### config.mk
export PLATFORM = ihp-sg13g2
export DESIGN_NAME = ibuf2ddr
export DESIGN_NICKNAME = d
export VERILOG_FILES = /design/src/rtl/ibuf2ddr.sv
export SDC_FILE = /design/constraint.sdc
export NUM_CORES = 2
export LEC_CHECK = 0
export ABC_AREA = 0
export BUFFER_PORTS_ARGS = -buffer_cell sg13g2_buf_2
export CORE_MARGIN = 20
export CORE_UTILIZATION = 40
export CTS_CLUSTER_DIAMETER = 200
export CTS_CLUSTER_SIZE = 5
export DETAILED_ROUTE_END_ITERATION = 10
export GPL_TIMING_DRIVEN = 0
export SETUP_SLACK_MARGIN = 0.5
export SYNTH_ARGS = -nofsm -noshare
export SYNTH_HDL_FRONTEND = slang
export SYNTH_SLANG_ARGS = --single-unit
### constraint.sdc
create_clock -name clk -period 4.4 [get_ports clk]
set_input_delay 0.66 -clock clk [delete_from_list [all_inputs] [get_ports clk]]
set_output_delay 0.66 -clock clk [all_outputs]
set_load 0.01 [all_outputs]
### src/rtl/ibuf2ddr.sv
// ibuf2ddr: drains one PE index buffer into packed DDR words over valid/ready.
// Entries are read in address order, optionally half-swapped, and packed
// IDX_BATCH per word. The final partial word is zero-filled.
// Optional feature macro: IBUF2DDR_LAST_EN adds o_ddr_last, which flags the final word.
module ibuf2ddr #(
  parameter int IDX_W     = 16,
  parameter int DDR_W     = 512,
  parameter int IDX_DEPTH = 256,
  parameter int ADDR_W    = $clog2(IDX_DEPTH),
  parameter int PE_NUM    = 32,
  parameter int SEL_W     = $clog2(PE_NUM)
) (
  input  logic                      clk,
  input  logic                      rst,
  input  logic                      i_start,
  output logic                      o_done,
  input  logic [3:0]                i_conf_mode,
  input  logic [7:0]                i_conf_idx_num,
  input  logic [SEL_W-1:0]          i_conf_pe_sel,
  output logic                      o_idx_rd_en,
  output logic [ADDR_W-1:0]         o_idx_rd_addr,
  input  logic [PE_NUM*IDX_W*2-1:0] i_idx_rd_data,
  output logic [DDR_W-1:0]          o_ddr_data,
  output logic                      o_ddr_valid,
`ifdef IBUF2DDR_LAST_EN
  output logic                      o_ddr_last,
`endif
  input  logic                      i_ddr_ready
);

  localparam int ENT_W     = 2 * IDX_W;
  localparam int IDX_BATCH = DDR_W / IDX_W / 2;
  localparam int LANE_W    = (IDX_BATCH > 1) ? $clog2(IDX_BATCH) : 1;
  localparam int CNT_W     = $clog2(IDX_BATCH + 2);

  typedef enum logic [1:0] {S_IDLE, S_READ, S_DRAIN} state_t;

  state_t              r_state, w_state_next;
  logic [7:0]          r_n;
  logic [3:0]          r_mode;
  logic [SEL_W-1:0]    r_sel;
  logic [8:0]          r_rd_cnt;
  logic [LANE_W-1:0]   r_lane;
  logic                r_rd_en;
  logic [ADDR_W-1:0]   r_rd_addr;
  logic [LANE_W-1:0]   r_iss_lane;
  logic                r_iss_last;
  logic                r_cap_vld;
  logic [LANE_W-1:0]   r_cap_lane;
  logic                r_cap_last;
  logic [DDR_W-1:0]    r_pack;
  logic [CNT_W-1:0]    r_pack_cnt;
  logic                r_pack_final;
  logic [DDR_W-1:0]    r_out_data;
  logic                r_out_valid;
  logic                r_out_final;
  logic                r_done;

  logic [ENT_W-1:0]    w_pe_data;
  logic [ENT_W-1:0]    w_entry;
  logic [DDR_W-1:0]    w_pack_data;
  logic [CNT_W-1:0]    w_pack_cnt;
  logic [CNT_W-1:0]    w_pack_keep;
  logic                w_pack_final;
  logic                w_pack_done;
  logic                w_accept;
  logic                w_move;
  logic                w_issue;
  logic                w_start_go;
  logic                w_unused_mode;

  assign w_unused_mode = ^{i_conf_mode[3], i_conf_mode[0], r_mode[3], r_mode[0]};

  // Read data for the selected PE, halves swapped when the layer mode asks for it.
  assign w_pe_data = i_idx_rd_data[r_sel*ENT_W +: ENT_W];
  assign w_entry   = (r_mode[2:1] == 2'b01) ? {w_pe_data[IDX_W-1:0], w_pe_data[ENT_W-1:IDX_W]}
                                            : w_pe_data;

  // Pack contents including the entry arriving this cycle, lane by lane.
  generate
    for (genvar gi = 0; gi < IDX_BATCH; gi++) begin : g_lane
      assign w_pack_data[gi*ENT_W +: ENT_W] =
        (r_cap_vld && (r_cap_lane == LANE_W'(gi))) ? w_entry : r_pack[gi*ENT_W +: ENT_W];
    end
  endgenerate

  assign w_pack_cnt   = r_pack_cnt + CNT_W'(r_cap_vld);
  assign w_pack_final = r_pack_final | (r_cap_vld & r_cap_last);
  assign w_pack_done  = (w_pack_cnt == CNT_W'(IDX_BATCH)) | w_pack_final;
  assign w_accept     = r_out_valid & i_ddr_ready;
  assign w_move       = w_pack_done & (~r_out_valid | i_ddr_ready);
  assign w_pack_keep  = w_move ? '0 : w_pack_cnt;
  assign w_start_go   = i_start & (i_conf_idx_num != 8'd0);

  // Next state and read issue; a read is issued only if the pack has a free lane
  // once every read already in flight has landed.
  always_comb begin
    w_state_next = r_state;
    w_issue      = 1'b0;
    if (i_start) begin
      if (i_conf_idx_num == 8'd0)      w_state_next = S_IDLE;
      else if (i_conf_idx_num == 8'd1) w_state_next = S_DRAIN;
      else                             w_state_next = S_READ;
    end else begin
      case (r_state)
        S_READ: begin
          if ((w_pack_keep + CNT_W'(r_rd_en)) < CNT_W'(IDX_BATCH)) begin
            w_issue = 1'b1;
            if ((r_rd_cnt + 9'd1) == {1'b0, r_n}) w_state_next = S_DRAIN;
          end
        end
        S_DRAIN: begin
          if (w_accept && r_out_final) w_state_next = S_IDLE;
        end
        default: w_state_next = r_state;
      endcase
    end
  end

  // State register.
  always_ff @(posedge clk) begin
    if (rst) r_state <= S_IDLE;
    else     r_state <= w_state_next;
  end

  // Read pipeline, pack register and output register.
  always_ff @(posedge clk) begin
    if (rst) begin
      r_n <= '0; r_mode <= '0; r_sel <= '0;
      r_rd_cnt <= '0; r_lane <= '0; r_rd_en <= 1'b0; r_rd_addr <= '0;
      r_iss_lane <= '0; r_iss_last <= 1'b0;
      r_cap_vld <= 1'b0; r_cap_lane <= '0; r_cap_last <= 1'b0;
      r_pack <= '0; r_pack_cnt <= '0; r_pack_final <= 1'b0;
      r_out_data <= '0; r_out_valid <= 1'b0; r_out_final <= 1'b0;
      r_done <= 1'b1;
    end else if (i_start) begin
      // Fresh (or aborting) start: drop everything in flight and issue address 0.
      r_n <= i_conf_idx_num; r_mode <= i_conf_mode; r_sel <= i_conf_pe_sel;
      r_rd_en <= w_start_go; r_rd_addr <= '0;
      r_rd_cnt <= w_start_go ? 9'd1 : 9'd0;
      r_lane <= LANE_W'(1 % IDX_BATCH);
      r_iss_lane <= '0; r_iss_last <= (i_conf_idx_num == 8'd1);
      r_cap_vld <= 1'b0; r_cap_lane <= '0; r_cap_last <= 1'b0;
      r_pack <= '0; r_pack_cnt <= '0; r_pack_final <= 1'b0;
      r_out_valid <= 1'b0; r_out_final <= 1'b0;
      r_done <= ~w_start_go;
    end else begin
      r_rd_en    <= w_issue;
      r_cap_vld  <= r_rd_en;
      r_cap_lane <= r_iss_lane;
      r_cap_last <= r_iss_last;
      if (w_issue) begin
        r_rd_addr  <= ADDR_W'(r_rd_cnt);
        r_rd_cnt   <= r_rd_cnt + 9'd1;
        r_lane     <= (r_lane == LANE_W'(IDX_BATCH - 1)) ? '0 : r_lane + LANE_W'(1);
        r_iss_lane <= r_lane;
        r_iss_last <= ((r_rd_cnt + 9'd1) == {1'b0, r_n});
      end
      if (w_move) begin
        r_pack <= '0; r_pack_cnt <= '0; r_pack_final <= 1'b0;
        r_out_data <= w_pack_data; r_out_valid <= 1'b1; r_out_final <= w_pack_final;
      end else begin
        r_pack <= w_pack_data; r_pack_cnt <= w_pack_cnt; r_pack_final <= w_pack_final;
        if (w_accept) begin
          r_out_valid <= 1'b0; r_out_final <= 1'b0;
        end
      end
      r_done <= (w_state_next == S_IDLE);
    end
  end

  assign o_done        = r_done;
  assign o_idx_rd_en   = r_rd_en;
  assign o_idx_rd_addr = r_rd_addr;
  assign o_ddr_data    = r_out_data;
  assign o_ddr_valid   = r_out_valid;
`ifdef IBUF2DDR_LAST_EN
  assign o_ddr_last    = r_out_final;
`endif

endmodule

== Word-level counts from Yosys, hierarchy flattened ==
Cells that the tools add are included.

* Register bits after elaboration: 1084
* Latch bits: 0
* RAM bits: 0
* Bits in read-only memories: 0
* Output and inout port bits: 523
* Memories: 0

* Add/subtract/negate cells: 4
* Multiply operators: 0
* Div/mod/pow operators: 0
* Order comparisons: 1
* Eq/ne operators: 22
* Shifts and indexed selects: 1
* Multiplexer cells: 41
* Bitwise logic cells: 10
* Reduce and logical (&&, ||, !) cells: 26

{| class="wikitable"
|+ Operator list
! cell !! number
|-
| $shiftx A1024 B11 Y32 || 1
|-
| $mux W32 || 17
|-
| $eq A4 B4 Y1 const B || 9
|-
| $mux W9 || 2
|-
| $logic_and A1 B1 Y1 || 17
|-
| $eq A4 B3 Y1 const B || 4
|-
| $mux W1 || 13
|-
| $mux W2 || 6
|-
| $add A5 B1 Y5 || 2
|-
| $add A9 B1 Y9 const B || 1
|-
| $eq A9 B8 Y1 || 1
|-
| $eq A4 B2 Y1 const B || 2
|-
| $eq A8 B1 Y1 const B || 1
|-
| $logic_not A8 Y1 || 1
|-
| $reduce_bool A8 Y1 || 1
|-
| $eq A5 B5 Y1 const B || 1
|-
| $lt A5 B5 Y1 const B || 1
|-
| $mux W5 || 1
|-
| $add A4 B1 Y4 const B || 1
|-
| $and A1 B1 Y1 || 4
|-
| $eq A2 B1 Y1 const B || 2
|-
| $eq A4 B1 Y1 const B || 1
|-
| $logic_not A4 Y1 || 1
|-
| $mux W4 || 1
|-
| other kinds (9) || 14
|}

== Depth between registers and ports, before layout ==
* Word-level depth: 12
* Gate-level depth with buffers: 14

== Least setup slack after synthesis ==
No wires, ideal clock.

* Kind: in2reg
* Start: input port i_ddr_ready
* End: register r_out_data[103] (netlist: o_ddr_data[103])
* Library setup time: 128 ps
* Data arrival time: 1644 ps
* Path slack: 2628 ps
* Stages: 12
* Cell sequence: nor2b_1 > or2_1 > buf_1 > inv_1 > a21oi_1 > buf_4 > nor2_1 > buf_4 > buf_8 > buf_8 > mux2_1 > o21ai_1

* Cells in the longest elaborated chain, start to end: 3

{| class="wikitable"
|+ Ends and longest elaborated chain
! what !! RTL line !! RTL
|-
| start: declaration || 28 || <nowiki>input logic i_ddr_ready</nowiki>
|-
| $or A1 B1 Y1 || 91 || <nowiki>assign w_move = w_pack_done & (~r_out_valid | i_ddr_ready);</nowiki>
|-
| $and A1 B1 Y1 || 91 ||
|-
| $reduce_and A2 Y1 (no source line) || -- ||
|-
| end signal: assignment || 134 || <nowiki>r_out_data <= '0; r_out_valid <= 1'b0; r_out_final <= 1'b0;</nowiki>
|-
| end signal: assignment || 161 || <nowiki>r_out_data <= w_pack_data; r_out_valid <= 1'b1; r_out_final <= w_pack_final;</nowiki>
|-
| end: declaration || 54 || <nowiki>logic [DDR_W-1:0] r_out_data;</nowiki>
|}

Every way passes these cells.
A chain may end at the register's enable or synchronous reset.

== Worst setup path in the final report ==
* Start: register r_sel[3]
* End: register r_pack[408]

* Cells in the longest elaborated chain, start to end: 3

{| class="wikitable"
|+ Ends and longest elaborated chain
! what !! RTL line !! RTL
|-
| start: declaration || 41 || <nowiki>logic [SEL_W-1:0] r_sel;</nowiki>
|-
| start signal: assignment || 138 || <nowiki>r_n <= i_conf_idx_num; r_mode <= i_conf_mode; r_sel <= i_conf_pe_sel;</nowiki>
|-
| $shiftx A1024 B11 Y32 || 75 || <nowiki>assign w_pe_data = i_idx_rd_data[r_sel*ENT_W +: ENT_W];</nowiki>
|-
| $mux W32 || 76 || <nowiki>assign w_entry = (r_mode[2:1] == 2'b01) ? {w_pe_data[IDX_W-1:0], w_pe_data[ENT_W-1:IDX_W]}</nowiki>
|-
| $mux W32 || 83 || <nowiki>(r_cap_vld && (r_cap_lane == LANE_W'(gi))) ? w_entry : r_pack[gi*ENT_W +: ENT_W];</nowiki>
|-
| end signal: assignment || 163 || <nowiki>r_pack <= w_pack_data; r_pack_cnt <= w_pack_cnt; r_pack_final <= w_pack_final;</nowiki>
|-
| end: declaration || 51 || <nowiki>logic [DDR_W-1:0] r_pack;</nowiki>
|}

Every way passes these cells.

==> results.md <==
* CTS root buf: buf_16
* CTS tree: done
* Tap Cells at 0
* Syn_area_per_cell at approximately 17 um2
* Yosys cell types at 39
* Top-count cell post-synth: nand2_1
* H-tree depth at 5
* Share of the synthesized area in the top cell type at 46.5%
* Skew-Pair Late Insertion Delay at 0.46 ns
* Worst-path clk slew at ~0.020 ns
* Routed vias/inst at slightly below 7
* Cell Rows at 140
* Path type of the worst setup path: register to register
* Max incr delay on CP at 0.59 ns
* Synthesis-to-finish area growth at 34.4%
* Fraction of layout cells with a size suffix above 1 at 25.8%
* Top cells by count, synth: nand2_1, dfrbpq_1, a21oi_1, o21ai_1, mux2_1
* CP top delay family: buffers and inverters
* RSZ-0062 raised after global routing: true
* Clk sinks at 1083
* Status: finished, violations left
* Wire per inst at 59.5 um
* Routed via count at 70600
* Detailed Place HPWL at ~520 mm
* Main synth FF type: dfrbpq_1
* Largest net degree at the start of global routing at 17
* I/O Pins at ~1600
* Fillers at roughly 16000
* Gr usage total at about 23%
* Synth warn at 1
* Post-synthesis sequential area ratio at a little under half
* Vias in the first global route at 65400
* Place WS at between 0.2 and 0.25 ns
* Worst path required time at 4.72 ns
* Initial DRC count at 9244
* Slowest-stage cell, CP: nor4_1
* Top cells by area, synth: dfrbpq_1, nand2_1, mux2_1
* Final WS setup at 0.413 ns
* Arrival @ worst endpoint at 4.31 ns
* Worst slew margin at about two thirds
* Initial Utilization at 40.4%
* Crit-path cells: buf_4, buf_1, buf_8, buf_1, nor2_1, buf_2, buf_1, o21ai_1, nor4_1, nor4_2, nand2_1, buf_4, buf_4, buf_1, nand3_1, a21oi_1
* Max Clk Rate at roughly 250 MHz
* Vert. Die Dim at around 570 um
* Worst Tran Pin Value at 0.874 ns
* Worst path bufs/invs at 9
* Synth Instances at ~6700
* Power Density at 195 nW/um2
* Endpoints failing hold at 0
* Peak VDD IR at 8.98 mV
* Synth Cell Area at 114000 um2
* DIE AREA at 330000 um2
* Routed WL at 610 mm
* First-pass GRT wire length at 765 mm
* Max cap viols at 0
* Worst Path Max Fanout at 8
* # setup viols final at 0
* Slew Limit Fails at 0
* Worst-case clock buffer depth at 4
* Crit path time final at 3.99 ns
* Placeable Area at 282000 um2
* Hold crit path type: register to register
* Post-synthesis register bit count at 1083
* P_leak at 9.11 uW
* Initial antenna violation count at 41
* CP most frequent cell: buf_1
* DR DRC count at 0
* First drt pass iteration count at 8
* TritonCTS Buffers at 266
* Final period util at about nine tenths
* Detail Route Antenna Nets at 0
* DIE WIDTH at between 500 and 600 um
* Setup TNS at 0 ns
* GP Congestion at a little under 0.8
* Final #Nets at 11300
* Final Skew at 0.0225 ns
* Max-fanout violation count at 2
* Yosys top cell by area: dfrbpq_1
* Grt total ovfl at 0
* Failing checks: max-fanout violations
* CP Capture Type: register
* Worst setup SP type: register
* # port buffers at 1563
==> worst reg2reg max path: stages (launching register included) <==
cell and delay, ns:
dfrbpq_1 0.17, buf_4 0.09, buf_1 0.24, buf_8 0.16
buf_1 0.32, nor2_1 0.18, buf_2 0.16, buf_1 0.27
o21ai_1 0.10, nor4_1 0.59, nor4_2 0.23, nand2_1 0.09
buf_4 0.13, buf_4 0.13, buf_1 0.47, nand3_1 0.39
a21oi_1 0.15
==> kinds of logic (layout without fill, tap and decap cells) <==
family                 after synthesis  in the layout  share of synthesized area [%]
buffers and inverters              993           3462                           10.4
flip-flops                        1083           1083                           46.5
multiplexers                       605            605                           12.2
XOR/XNOR                            19             19                          0.242
other                                1           1104                        0.00636
AND/OR/NAND/NOR                   2542           2542                           18.1
AO/OA/AOI/OAI                     1445           1445                           12.6
==> routing by layer <==
metal	track usage (%)	wire, um	vias to the layer above
Metal2	47.8	244000	34300
Metal1	-	-	30000
Metal5	2.08	17700	-
Metal3	36.1	263000	5654
Metal4	7.34	85000	619
==> state kept, by name, indices dropped and copies added (netlist names) <==
| register | count |
|---|---|
| r_n | 8 |
| r_pack_final | 1 |
| r_state | 2 |
| r_sel | 5 |
| o_idx_rd_en | 1 |
| r_mode | 2 |
| r_iss_lane | 4 |
| o_ddr_valid | 1 |
| r_cap_lane | 4 |
| o_done | 1 |
| r_lane | 4 |
| r_iss_last | 1 |
| o_idx_rd_addr | 8 |
| r_cap_vld | 1 |
| r_rd_cnt | 9 |
| r_out_final | 1 |
| r_pack_cnt | 5 |
| r_pack | 512 |
| o_ddr_data | 512 |
| r_cap_last | 1 |
==> layout by cell type, fill, tap and decap left out, types with 7 or more instances in the layout <==
cell type,instances
a21oi_1,615
a21oi_2,211
a221oi_1,17
and2_1,28
and4_1,37
antennanp,21
buf_1,835
buf_16,298
buf_2,1779
buf_4,201
buf_8,140
dfrbpq_1,1083
inv_1,209
mux2_1,454
mux4_1,150
nand2_1,1282
nand2b_1,34
nand3_1,278
nand4_1,9
nor2_1,352
nor2b_1,12
nor3_1,383
nor4_1,66
nor4_2,7
o21ai_1,596
or2_1,20
or4_1,13
tiehi,1083
xor2_1,13
==> worst paths after layout <==
check | startpoint | end | slack (ns) | cells past startpoint
max | r_sel[3] | r_pack[408] | 0.41 | 16
min | r_iss_last | r_cap_last | 0.28 | 1
max reg2reg | r_sel[3] | r_pack[408] | 0.41 | 16
min reg2reg | r_iss_last | r_cap_last | 0.28 | 1
==> layout make-up <==
| class | count | area, um2 | share of cell area [%] |
|---|---|---|---|
| Tie cell | 1083 | 7860 | 5.12 |
| Clock inverter | 2 | 10.9 | 0.00710 |
| Multi-Input combinational cell | 4611 | 49300 | 32.1 |
| Timing Repair Buffer | 2194 | 18800 | 12.3 |
| Clock buffer | 273 | 12400 | 8.07 |
| Sequential cell | 1083 | 53100 | 34.6 |
| Buffer | 786 | 10700 | 6.98 |
| Inverter | 207 | 1130 | 0.735 |
| Antenna cell | 21 | 114 | 0.0745 |
==> where the power goes <==
| group | switching (uW) | total [uW] | internal, uW |
|---|---|---|---|
| Combinational | 2640 | 3720 | 1080 |
| Clock | 3880 | 12900 | 8990 |
| Sequential | 4.91 | 13400 | 13400 |
| Total | 6520 | 30000 | 23400 |
==> stage by stage <==
stage                     utilization (%)  hold slack, ns  std cells  power [uW]  cell area [um2]
after global routing                 54.3           0.246      10300       30200           153000
after global placement               48.2           0.261       9333       16600           136000
after CTS                            54.2           0.242      10200       29600           153000
final                                54.3           0.277      10300       30000           153000
after detailed placement             49.8           0.275       9960       17000           141000
after floorplan                         -           0.255       7770       14800           122000
==> repair_timing <==
| item | 4_1_cts | 5_1_grt |
|---|---|---|
| pin swaps | 3 | 1 |
| hold buffers | 0 | 0 |
| gates resized for setup | 7 | 31 |
| setup buffers | 3 | 1 |
| setup endpoints to repair | 73 | 258 |
| cloned | 0 | 0 |
(Power assumes the default switching activity.)
